<file path="config.mk">
export PLATFORM = asap7
export DESIGN_NAME = control_unit
export DESIGN_NICKNAME = d
export VERILOG_FILES = /design/src/rtl/control_unit.sv
export SDC_FILE = /design/constraint.sdc
export NUM_CORES = 1
export LEC_CHECK = 0
export BUFFER_PORTS_ARGS = -buffer_cell BUFx2_ASAP7_75t_R
export CORE_UTILIZATION = 35
export CORNER = BC
export DETAILED_ROUTE_END_ITERATION = 16
export GPL_TIMING_DRIVEN = 1
export PLACE_DENSITY = 0.86
export SLEW_MARGIN = 20
export SYNTH_ARGS = -nofsm -noshare
export SYNTH_HDL_FRONTEND = slang
export SYNTH_SLANG_ARGS = --single-unit
</file>
<file path="constraint.sdc">
# times in ps, capacitances in fF
create_clock -name clock -period 160 [get_ports clock]
set_clock_uncertainty 15 [all_clocks]
set_input_delay 16 -clock clock [delete_from_list [all_inputs] [get_ports clock]]
set_output_delay 16 -clock clock [all_outputs]
set_load 2 [all_outputs]
</file>
<file path="src/rtl/control_unit.sv">
// control_unit: hardwired Moore FSM sequencing fetch (T0-T2) and register-register ALU execute (T3-T5)
//   Parameters: IR_WIDTH (instruction width, opcode in the top 5 bits), WAIT_MAX (T1 stall limit)
//   Inputs : clock, reset (async, active-high), run (level start permit), mem_ready, ir
//   Outputs: PCout Zlowout MDRout MARin Zin PCin MDRin IRin Yin IncPC Read (datapath strobes),
//            Gra Grb Grc Rin Rout (select-and-encode), alu_op, halted, illegal_op, mem_err
//   Build option: define CU_STEP_EN to pause in STEP after each instruction until a run rising edge.
module control_unit #(
    parameter int IR_WIDTH = 32,
    parameter int WAIT_MAX = 15
) (
    input  logic                clock,
    input  logic                reset,
    input  logic                run,
    input  logic                mem_ready,
    input  logic [IR_WIDTH-1:0] ir,
    output logic                PCout,
    output logic                Zlowout,
    output logic                MDRout,
    output logic                MARin,
    output logic                Zin,
    output logic                PCin,
    output logic                MDRin,
    output logic                IRin,
    output logic                Yin,
    output logic                IncPC,
    output logic                Read,
    output logic                Gra,
    output logic                Grb,
    output logic                Grc,
    output logic                Rin,
    output logic                Rout,
    output logic [4:0]          alu_op,
    output logic                halted,
    output logic                illegal_op,
    output logic                mem_err
);
    localparam int CW = $clog2(WAIT_MAX + 1);
    localparam logic [4:0] OP_NOP  = 5'd26;
    localparam logic [4:0] OP_HALT = 5'd27;
`ifdef CU_STEP_EN
    typedef enum logic [3:0] {IDLE, T0, T1, T2, T3, T4, T5, HALT, STEP} state_t;
`else
    typedef enum logic [2:0] {IDLE, T0, T1, T2, T3, T4, T5, HALT} state_t;
`endif
    state_t          state_q, state_d, fetch_next;
    logic [CW-1:0]   cnt_q, cnt_d;
    logic            mem_err_q, mem_err_d;
    logic [4:0]      opcode;
    logic            is_alu;
    logic            unused_ir;
    // Register fields are consumed by the datapath's select-and-encode logic, not here.
    assign opcode    = ir[IR_WIDTH-1 -: 5];
    assign unused_ir = ^ir[IR_WIDTH-6:0];
    assign is_alu    = (opcode >= 5'd3) && (opcode <= 5'd11);
    assign mem_err   = mem_err_q;
`ifdef CU_STEP_EN
    logic run_q;
    always_ff @(posedge clock or posedge reset) begin
        if (reset) run_q <= 1'b0;
        else       run_q <= run;
    end
    // Completed instructions park in STEP; only a fresh run edge releases the next one.
    assign fetch_next = run ? STEP : IDLE;
`else
    assign fetch_next = run ? T0 : IDLE;
`endif
    always_ff @(posedge clock or posedge reset) begin
        if (reset) begin
            state_q   <= IDLE;
            cnt_q     <= '0;
            mem_err_q <= 1'b0;
        end else begin
            state_q   <= state_d;
            cnt_q     <= cnt_d;
            mem_err_q <= mem_err_d;
        end
    end
    always_comb begin
        state_d    = state_q;
        cnt_d      = '0;
        mem_err_d  = 1'b0;
        PCout      = 1'b0;
        Zlowout    = 1'b0;
        MDRout     = 1'b0;
        MARin      = 1'b0;
        Zin        = 1'b0;
        PCin       = 1'b0;
        MDRin      = 1'b0;
        IRin       = 1'b0;
        Yin        = 1'b0;
        IncPC      = 1'b0;
        Read       = 1'b0;
        Gra        = 1'b0;
        Grb        = 1'b0;
        Grc        = 1'b0;
        Rin        = 1'b0;
        Rout       = 1'b0;
        alu_op     = 5'd0;
        halted     = 1'b0;
        illegal_op = 1'b0;
        case (state_q)
            IDLE: state_d = run ? T0 : IDLE;
            T0: begin
                PCout   = 1'b1;
                MARin   = 1'b1;
                IncPC   = 1'b1;
                Zin     = 1'b1;
                state_d = T1;
            end
            T1: begin
                // PC reload from Z repeats every stall cycle; Z is unchanged so it is harmless.
                Zlowout = 1'b1;
                PCin    = 1'b1;
                Read    = 1'b1;
                MDRin   = 1'b1;
                if (mem_ready) state_d = T2;
                else if (cnt_q == CW'(WAIT_MAX)) begin
                    mem_err_d = 1'b1;
                    state_d   = IDLE;
                end else cnt_d = cnt_q + CW'(1);
            end
            T2: begin
                MDRout  = 1'b1;
                IRin    = 1'b1;
                state_d = T3;
            end
            T3: begin
                if (is_alu) begin
                    Grb     = 1'b1;
                    Rout    = 1'b1;
                    Yin     = 1'b1;
                    state_d = T4;
                end else if (opcode == OP_HALT) state_d = HALT;
                else begin
                    illegal_op = (opcode != OP_NOP);
                    state_d    = fetch_next;
                end
            end
            T4: begin
                Grc     = 1'b1;
                Rout    = 1'b1;
                Zin     = 1'b1;
                alu_op  = opcode;
                state_d = T5;
            end
            T5: begin
                Zlowout = 1'b1;
                Gra     = 1'b1;
                Rin     = 1'b1;
                state_d = fetch_next;
            end
            HALT: halted = 1'b1;
`ifdef CU_STEP_EN
            STEP: state_d = (run && !run_q) ? T0 : STEP;
`endif
            default: state_d = IDLE;
        endcase
    end
endmodule

</file>
==> results_dict.tcl, run 1 <==
set metrics [dict create \
    total_power_uw 701.6 \
    synth-seq-cells 8 \
    start_kind "flop" \
    maxCapViolCount 0 \
    r2r-start "state_q[2]$_DFFE_PP0P_" \
    fin_tns_setup_ps -579.5 \
    coreArea_um2 24.14 \
    num_io_pins 60 \
    place_congestion 0.4829 \
    clkPwrFrac_pct 7.2 \
    cp-end-kind "output pin" \
    port-buffer-count 32 \
    cp-endpoint "Grb" \
    crit_path_top_delay_cell "DFFASRHQNx1" \
    yosys.area.top_type "DFFASRHQNx1" \
    cts_buffer_depth 2 \
    slew_headroom_pct 84.50 \
    clockRootBuffer "BUFx2" \
    rrSetupSlack_ps -23 \
    power_density_nw_per_um2 43000 \
    grt_pass1_wl_um 402 \
    crit_top_cell "AND2x4" \
    async_flop_share_pct 100.0 \
    worst_pin_slew_ps 49.60 \
    synthTopCellsByArea "DFFASRHQNx1 (35%), AND2x2 (13%), BUFx2 (6.6%), AND3x1 (6.0%), AND2x4 (3.3%)" \
    drive_gt1_share_pct 69.05 \
    crit_cells 4 \
    violations "negative setup slack" \
    ir_worst_vdd_v 0.01864 \
    nets 164 \
    synth_ff_type "DFFASRHQNx1" \
    dieHeight_um 7.007 \
    ys_seq_area_share_pct 34.55 \
    required_ps 129 \
    min_from "ir[31]" \
    syn_area_um2 8.777 \
    reg2reg_depth 5 \
    hold_violations 0 \
    p_sw_share_pct 36.79 \
    drtPass1Iterations 2 \
    antennaDiodeCount 0 \
    synth_cells 70 \
    clkSlewWorstSetupHoldPaths_ps 11 \
    slowest_delay_ps 53 \
    post-route-period-util_pct 119.8 \
    cts_sinks 8 \
    syn_area_per_cell_um2 0.1254 \
    finalSetupViolCount 31 \
    critical_path.top_delay_family "flip-flops" \
    overflow 0 \
    p_sw_uw 258.1 \
    die_x_um 7.007 \
    tritoncts "done" \
    synth_top_area_share_pct 34.55 \
    rsz0062_at_grt "true" \
    p_seq_share_pct 14.1 \
    fin_crit_ps 191.6 \
    yosysWarnings 1 \
    cp.arrival_ps 161 \
    reg2reg_to "state_q[0]$_DFFE_PP0P_" \
    drc_errors 0 \
    drv_slew 0 \
    fin_ws_ps -31.62 \
    fmax_mhz 5219 \
    drtAntennaViolNets 0 \
    p_int_uw 443.4 \
    hpwl_um 171.9 \
    vias 845 \
    hold_class "primary input to flop" \
    drt-initial-drc-count 15 \
    clock_latency_ps 27 \
    initial_core_util_pct 36.35 \
    drt-total-wl_um 244 \
    grt_use_total_pct 6.393 \
    criticalPathCategory "flop to output pin" \
    synth_cell_type_count 24 \
    vias_per_cell 5.216 \
    grt_pass1_vias 884 \
    area_delta_synth_final_pct 85.88 \
    rows 18 \
    power_frac_comb_pct 78.7 \
    cts_buffers 3 \
    dieArea_um2 49.10 \
    crit_chain "AND2x4 > AND2x4 > OA211x2 > BUFx3" \
    outcome "finished, violations left" \
    wire_per_inst_um 1.506 \
    crit_path_max_fanout 4 \
    path_buf_inv 1 \
    crit_start "state_q[0]$_DFFE_PP0P_" \
    p_leak_uw 0.01152 \
    grt_max_degree 9 \
    htree_levels 1 \
]
## tightest hold or removal path: stages
cell and delay [ps]:
BUFx2 13, AND2x2 15, AO221x1 16
## power groups by stage
| stage | registers (uW) | clock network [uW] | logic, uW |
|---|---|---|---|
| 4_1_cts | 98.8 | 50.1 | 500 |
| 6_report | 98.8 | 50.3 | 552 |
| 3_5_place_dp | 99.9 | 0 | 340 |
| 2_1_floorplan | 113 | 0 | 209 |
| 5_1_grt | 99.8 | 52.6 | 572 |
| 3_3_place_gp | 99.7 | 0 | 336 |
## registers in the layout, summed over array words and instances (netlist names)
register and cells:
cnt_q 4, mem_err 1, state_q 3
## worst min path at each step
stage,cells past startpoint,end,slack (ps)
2_1_floorplan,1,cnt_q[0]$_DFF_PP0_,-2
3_3_place_gp,2,cnt_q[1]$_DFF_PP0_,10
3_5_place_dp,2,cnt_q[0]$_DFF_PP0_,11
4_1_cts,3,state_q[2]$_DFFE_PP0P_,5
5_1_grt,3,state_q[2]$_DFFE_PP0P_,6
6_report,3,state_q[2]$_DFFE_PP0P_,5
## logic make-up after synthesis
kind of cell | share of synthesized area (%)
simple gates | 33.72
compound gates | 15.61
buf+inv | 13.79
flops | 34.55
xor+xnor | 1.827
other cells | 0.4983
## final cells by class
type | instances | area, um2
inverters | 8 | 0.5103
fillers | 109 | 7.829
clock buffers | 3 | 0.2187
multi-input cells | 44 | 5.307
well taps | 36 | 1.050
flip-flops and latches | 8 | 3.033
repair buffers | 55 | 5.847
tie cells | 8 | 0.3499
## per-stage QoR
| stage | cells | hold WS, ps | instance area [um2] | worst slack, ps | util, % |
|---|---|---|---|---|---|
| after floorplan | 77 | -1.732 | 9.083 | -17.58 | - |
| after global routing | 162 | 5.553 | 16.32 | -33.99 | 67.57 |
| after CTS | 160 | 4.914 | 15.59 | -30.61 | 64.55 |
| after global placement | 148 | 10.09 | 12.79 | -11.89 | 52.96 |
| after detailed placement | 148 | 10.83 | 12.79 | -12.98 | 52.96 |
| final | 162 | 5.207 | 16.32 | -31.62 | 67.57 |
## synth_stat cells (all sizes together) (2+ instances only)
master	count
NOR2	3
DFFASRHQN	8
BUF	9
OA211	2
OR2	2
NAND2	2
OAI21	2
OR3	2
AO221	2
AND3	6
AND2	15
AO21	2
INV	8
## placed cells by master, fill, tap and decap left out, types with 2 or more instances in the layout
master and n:
OR3x1 2, OR2x2 2, INVx2 2, AO221x1 2
BUFx6f 21, NAND2x1 2, AND3x1 4, BUFx2 16
TIEHIx1 8, OA211x2 2, OAI21x1 2, NOR2x2 2
AND2x4 10, BUFx3 21, INVx1 4, AND3x4 2
AND2x2 5, AO21x1 2, DFFASRHQNx1 8
## metal layers
metal  vias up  GRT usage [%]  wire length (um)
M1         330              -                 -
M2         425          11.91                75
M3          67          13.49               126
M4          23          2.696                26
M5           0          3.101                16
M6           0              0                 0
M7           -              0                 0
## what timing repair did
action,4_1_cts,5_1_grt
endpoints found under the setup margin,30,30
hold buffers,3,0
gates resized for setup,60,14
setup buffers,6,3
pin swaps,12,6
endpoints found under the hold margin,13,0
Note: power is estimated with default switching activity, not from simulation.
==> run 2, diff against run 1 <==
--- a/config.mk
+++ b/config.mk
@@ -11,6 +11,7 @@
 export DETAILED_ROUTE_END_ITERATION = 16
 export GPL_TIMING_DRIVEN = 1
 export PLACE_DENSITY = 0.86
+export REMOVE_ABC_BUFFERS = 1
 export SLEW_MARGIN = 20
 export SYNTH_ARGS = -nofsm -noshare
 export SYNTH_HDL_FRONTEND = slang
==> results_dict.tcl, run 2 (synthesized netlist as in run 1, its figures left out) <==
set metrics [dict create \
    outcome "finished, violations left" \
    violations "negative setup slack" \
    drt-initial-drc-count 8 \
    finalSetupViolCount 30 \
    top_register "cnt_q" \
    final_cell_mix "BUFx3 (26), BUFx2 (18), AND2x2 (9)" \
    rrSetupSlack_ps -15 \
    nets 158 \
    antennaDiodeCount 0 \
    overflow 0 \
    slowest_delay_ps 45 \
    clockRootBuffer "BUFx2" \
    place_congestion 0.5212 \
    port-buffer-count 32 \
    post-route-period-util_pct 116.1 \
    area_delta_synth_final_pct 67.44 \
    initial_core_util_pct 36.35 \
    drive_gt1_share_pct 66.67 \
    fmax_mhz 5382 \
    cts_sinks 8 \
    power_density_nw_per_um2 38560 \
    critical_path.top_delay_family "buffers and inverters" \
    num_io_pins 60 \
    clkSlewWorstSetupHoldPaths_ps 11 \
    whs_ps 5.585 \
    vias_per_cell 5.231 \
    cp.arrival_ps 155 \
    cts_buffer_depth 2 \
    maxCapViolCount 0 \
    grt_max_degree 9 \
    ir_worst_vdd_v 0.01811 \
    wire_per_inst_um 1.372 \
    hold_class "primary input to flop" \
    cp-endpoint "PCin" \
    criticalPathCategory "flop to output pin" \
    coreArea_um2 24.14 \
    drtAntennaViolNets 0 \
    worst_pin_slew_ps 49.46 \
    total_power_uw 566.7 \
    drv_slew 0 \
    dieArea_um2 49.10 \
    largest_reg_flops 4 \
    drt-total-wl_um 214 \
    crit_path_max_fanout 5 \
    dpl_cell_area_um2 12.76 \
    required_ps 129 \
    reg2reg_to "state_q[0]$_DFFE_PP0P_" \
    fin_ws_ps -25.82 \
    cts_buffers 3 \
    slew_headroom_pct 84.54 \
    path_buf_inv 4 \
    crit_top_cell "BUFx3" \
    cp-end-kind "output pin" \
    drtPass1Iterations 2 \
    crit_start "state_q[1]$_DFFE_PP0P_" \
    p_leak_uw 0.009689 \
    fill_cells 120 \
    vias 816 \
    rows 18 \
    die_x_um 7.007 \
    fin_crit_ps 185.8 \
    dieHeight_um 7.007 \
    hpwl_um 177.3 \
    hold_violations 0 \
    drc_errors 0 \
    rsz0062_at_grt "true" \
    htree_levels 1 \
    fin_area_um2 14.70 \
    crit_chain "BUFx3 > OR3x1 > INVx2 > BUFx6f > BUFx3" \
    crit_path_top_delay_cell "DFFASRHQNx1" \
    grt_pass1_wl_um 363 \
    layout_commonest_cell "BUFx3" \
    final_util_pct 60.87 \
    grt_use_total_pct 5.601 \
    tritoncts "done" \
    start_kind "flop" \
    grt_pass1_vias 814 \
    r2r-start "state_q[0]$_DFFE_PP0P_" \
    crit_cells 5 \
    clock_latency_ps 28 \
    reg2reg_depth 4 \
]
run 2: changes by cell type in the layout (fill, tap and decap cells not counted):
cell / previous run / this run
BUFx3: 21 / 26
AND2x4: 10 / 6
INVx2: 2 / 3
NOR2x1: 1 / 2
INVx3: 1 / 0
BUFx6f: 21 / 8
NOR2x2: 2 / 1
BUFx2: 16 / 18
AND2x2: 5 / 9
run 2: through the flow:
stage / setup TNS (ps) / setup slack [ps] / instances
6_report: -432.0 / -25.82 / 156
5_1_grt: -549.6 / -29.39 / 156
4_1_cts: -415.9 / -25.41 / 156
3_5_place_dp: -20.34 / -12.80 / 147
3_3_place_gp: -13.27 / -9.421 / 147
2_1_floorplan: -49.01 / -25.44 / 68
run 2: layout make-up:
type,instances,area [um2],area share (%)
clock buffer,3,0.2187,1.488
inverter,8,0.4957,3.373
multi-input combinational,44,5.016,34.13
sequential,8,3.033,20.63
tap,36,1.050,7.143
tie,8,0.3499,2.381
timing repair buffer,49,4.534,30.85
run 2: worst min-delay path by stage:
| stage | slack [ps] | start | depth (start not counted) | to |
|---|---|---|---|---|
| final | 6 | ir[27] | 3 | state_q[2]$_DFFE_PP0P_ |
| after global routing | 5 | ir[31] | 3 | state_q[2]$_DFFE_PP0P_ |
| after CTS | 6 | ir[27] | 3 | state_q[2]$_DFFE_PP0P_ |
| after detailed placement | 11 | reset | 2 | cnt_q[2]$_DFF_PP0_ |
| after global placement | 10 | reset | 2 | cnt_q[2]$_DFF_PP0_ |
| after floorplan | -2 | reset | 1 | cnt_q[0]$_DFF_PP0_ |
run 2: where the power goes:
part	internal, uW	switching (uW)	leakage (uW)	total (uW)
Sequential	78.6	13.0	0.000840	91.5
Clock	25.1	25.4	0.000130	50.5
Combinational	241	183	0.00872	425
Total	345	222	0.00969	567
run 2: layer usage:
metal	up-vias	track usage, %	wire (um)
M3	60	11.37	99
M7	-	0	0
M5	0	2.670	11
M6	0	0	0
M1	318	-	-
M2	425	10.87	76
M4	13	2.527	26
run 2: tightest hold or removal path: cells and delay by family:
kind / cells / cell delay [ps]
buffers and inverters: 1 / 12
AND/OR/NAND/NOR: 1 / 15
AO/OA/AOI/OAI: 1 / 16
run 2: what timing repair did:
item                       4_1_cts  5_1_grt
pin swaps                       12        5
setup endpoints to repair       28       30
hold endpoints to repair        10        0
setup buffers                    3        1
resized for setup               40        1
hold buffers                     3        0
==> run 3, diff against run 2 <==
--- a/config.mk
+++ b/config.mk
@@ -6,11 +6,14 @@
 export NUM_CORES = 1
 export LEC_CHECK = 0
 export BUFFER_PORTS_ARGS = -buffer_cell BUFx2_ASAP7_75t_R
-export CORE_UTILIZATION = 35
+export CELL_PAD_IN_SITES_DETAIL_PLACEMENT = 0
+export CELL_PAD_IN_SITES_GLOBAL_PLACEMENT = 1
+export CORE_MARGIN = 0.75
+export CORE_UTILIZATION = 29
 export CORNER = BC
 export DETAILED_ROUTE_END_ITERATION = 16
 export GPL_TIMING_DRIVEN = 1
-export PLACE_DENSITY = 0.86
+export PLACE_DENSITY = 0.95
 export REMOVE_ABC_BUFFERS = 1
 export SLEW_MARGIN = 20
 export SYNTH_ARGS = -nofsm -noshare
==> constraint.sdc (replaced) <==
# times in ps, capacitances in fF
create_clock -name clock -period 230 [get_ports clock]
set_clock_uncertainty 15 [all_clocks]
set_input_delay 23 -clock clock [delete_from_list [all_inputs] [get_ports clock]]
set_output_delay 23 -clock clock [all_outputs]
set_load 2 [all_outputs]
==> results_dict.tcl, run 3 (synthesized netlist as in run 1, its figures left out) <==
set metrics [dict create \
    fin_crit_ps 208.1 \
    rsz0062_at_grt "false" \
    cts_buffers 3 \
    grt_max_degree 9 \
    die_x_um 7.001 \
    grt_pass1_vias 698 \
    wire_per_inst_um 1.181 \
    clkSlewWorstSetupHoldPaths_ps 11 \
    drc_errors 0 \
    cts_resized 0 \
    use_m3_pct 8.274 \
    dp_cells 140 \
    cp.arrival_ps 170 \
    htree_levels 1 \
    grt_use_total_pct 4.550 \
    drt-total-wl_um 170 \
    reg2reg_depth 4 \
    drive_gt1_share_pct 57.69 \
    grt-busiest-layer "M2" \
    slew_headroom_pct 81.82 \
    ir_worst_vdd_v 0.01063 \
    cts_sinks 8 \
    rrSetupSlack_ps 43 \
    overflow 0 \
    area_delta_synth_final_pct 38.37 \
    fin_tns_setup_ps 0 \
    crit_path_max_fanout 6 \
    finalSetupViolCount 0 \
    reg2reg_to "state_q[0]$_DFFE_PP0P_" \
    p_leak_uw 0.006318 \
    power_density_nw_per_um2 24610 \
    num_io_pins 60 \
    antennaDiodeCount 0 \
    crit_start "state_q[0]$_DFFE_PP0P_" \
    port-buffer-count 32 \
    final_cell_mix "BUFx2 (36), AND2x2 (13), DFFASRHQNx1 (8), TIEHIx1 (8), AND3x1 (6)" \
    worst_pin_slew_ps 58.18 \
    drtAntennaViolNets 0 \
    grt_use_m2_pct 9.181 \
    vias_per_cell 5.028 \
    rows 20 \
    multi_input_area_um2 4.491 \
    total_power_uw 298.9 \
    fmax_mhz 4806 \
    hpwl_um 143.7 \
    r2r-start "state_q[1]$_DFFE_PP0P_" \
    hold_class "primary input to async pin" \
    regArea_um2 3.033 \
    clockRootBuffer "BUFx2" \
    drt-initial-drc-count 37 \
    fill_cells 149 \
    dieHeight_um 7.001 \
    drtPass1Iterations 2 \
    clock_latency_ps 27 \
    criticalPathCategory "flop to output pin" \
    hold_violations 0 \
    use_m4_pct 1.612 \
    cts_buffer_depth 2 \
    final_util_pct 41.24 \
    start_kind "flop" \
    largest_reg_flops 4 \
    initial_core_util_pct 29.80 \
    drv_slew 0 \
    place_congestion 0.4712 \
    coreArea_um2 29.45 \
    vias 724 \
    instances_no_fill 144 \
    nets 142 \
    dieArea_um2 49.01 \
    whs_ps 1.165 \
    cp-endpoint "Yin" \
    grt_pass1_wl_um 285 \
    top_register "cnt_q" \
    outcome "completed" \
    layout_commonest_cell "BUFx2" \
    post-route-period-util_pct 90.47 \
    required_ps 192 \
    tritoncts "done" \
    maxCapViolCount 0 \
    cp-end-kind "output pin" \
]
-- run 3: changes by cell type in the layout (fill, tap and decap cells not counted) --
cell | before | now
AND3x4 | 2 | 0
BUFx3 | 26 | 0
BUFx6f | 8 | 0
BUFx2 | 18 | 36
AND3x1 | 4 | 6
INVx2 | 3 | 2
NOR2x2 | 1 | 0
AND2x4 | 6 | 2
NOR2x1 | 2 | 3
AND2x2 | 9 | 13
INVx1 | 4 | 5
-- run 3: area by class of cell --
class	instances	share of cell area (%)
clock buffer	3	1.801
inverter	8	3.962
multi-input combinational	44	36.97
sequential	8	24.97
tap	40	9.604
tie	8	2.881
timing repair buffer	33	19.81
-- run 3: power breakdown --
group / switching (uW) / internal (uW) / leakage, uW
combinational: 88.7 / 95.5 / 0.00535
sequential: 25.6 / 54.8 / 0.000840
clock: 16.9 / 17.4 / 0.000130
-- run 3: how the worst min path moves through the flow --
stage                              to  slack (ps)  cells past startpoint
2_1_floorplan      cnt_q[0]$_DFF_PP0_           5                      1
3_3_place_gp        mem_err$_DFF_PP0_          17                      2
3_5_place_dp        mem_err$_DFF_PP0_          17                      2
4_1_cts             mem_err$_DFF_PP0_           1                      3
5_1_grt        state_q[1]$_DFFE_PP0P_           2                      3
6_report            mem_err$_DFF_PP0_           1                      3
-- run 3: worst max-delay path: stages (launching register included) --
cell	delay, ps
DFFASRHQNx1	59
AND2x4	25
AND2x4	13
OA211x2	27
BUFx2	17
-- run 3: metal layers --
layer,vias to the layer above,wire [um]
M6,0,0
M2,368,60
M4,17,18
M1,286,-
M7,-,0
M3,53,77
M5,0,14
-- run 3: metrics by stage --
step	setup WS, ps	cell area (um2)
after floorplan	44.56	8.354
after global placement	45.79	11.85
after detailed placement	45.48	11.85
after CTS	21.93	12.15
after global routing	15.12	12.15
final	21.91	12.15
-- run 3: repair_timing --
item	CTS	global route
setup buffers	0	0
endpoints found under the hold margin	8	0
hold buffers	1	0
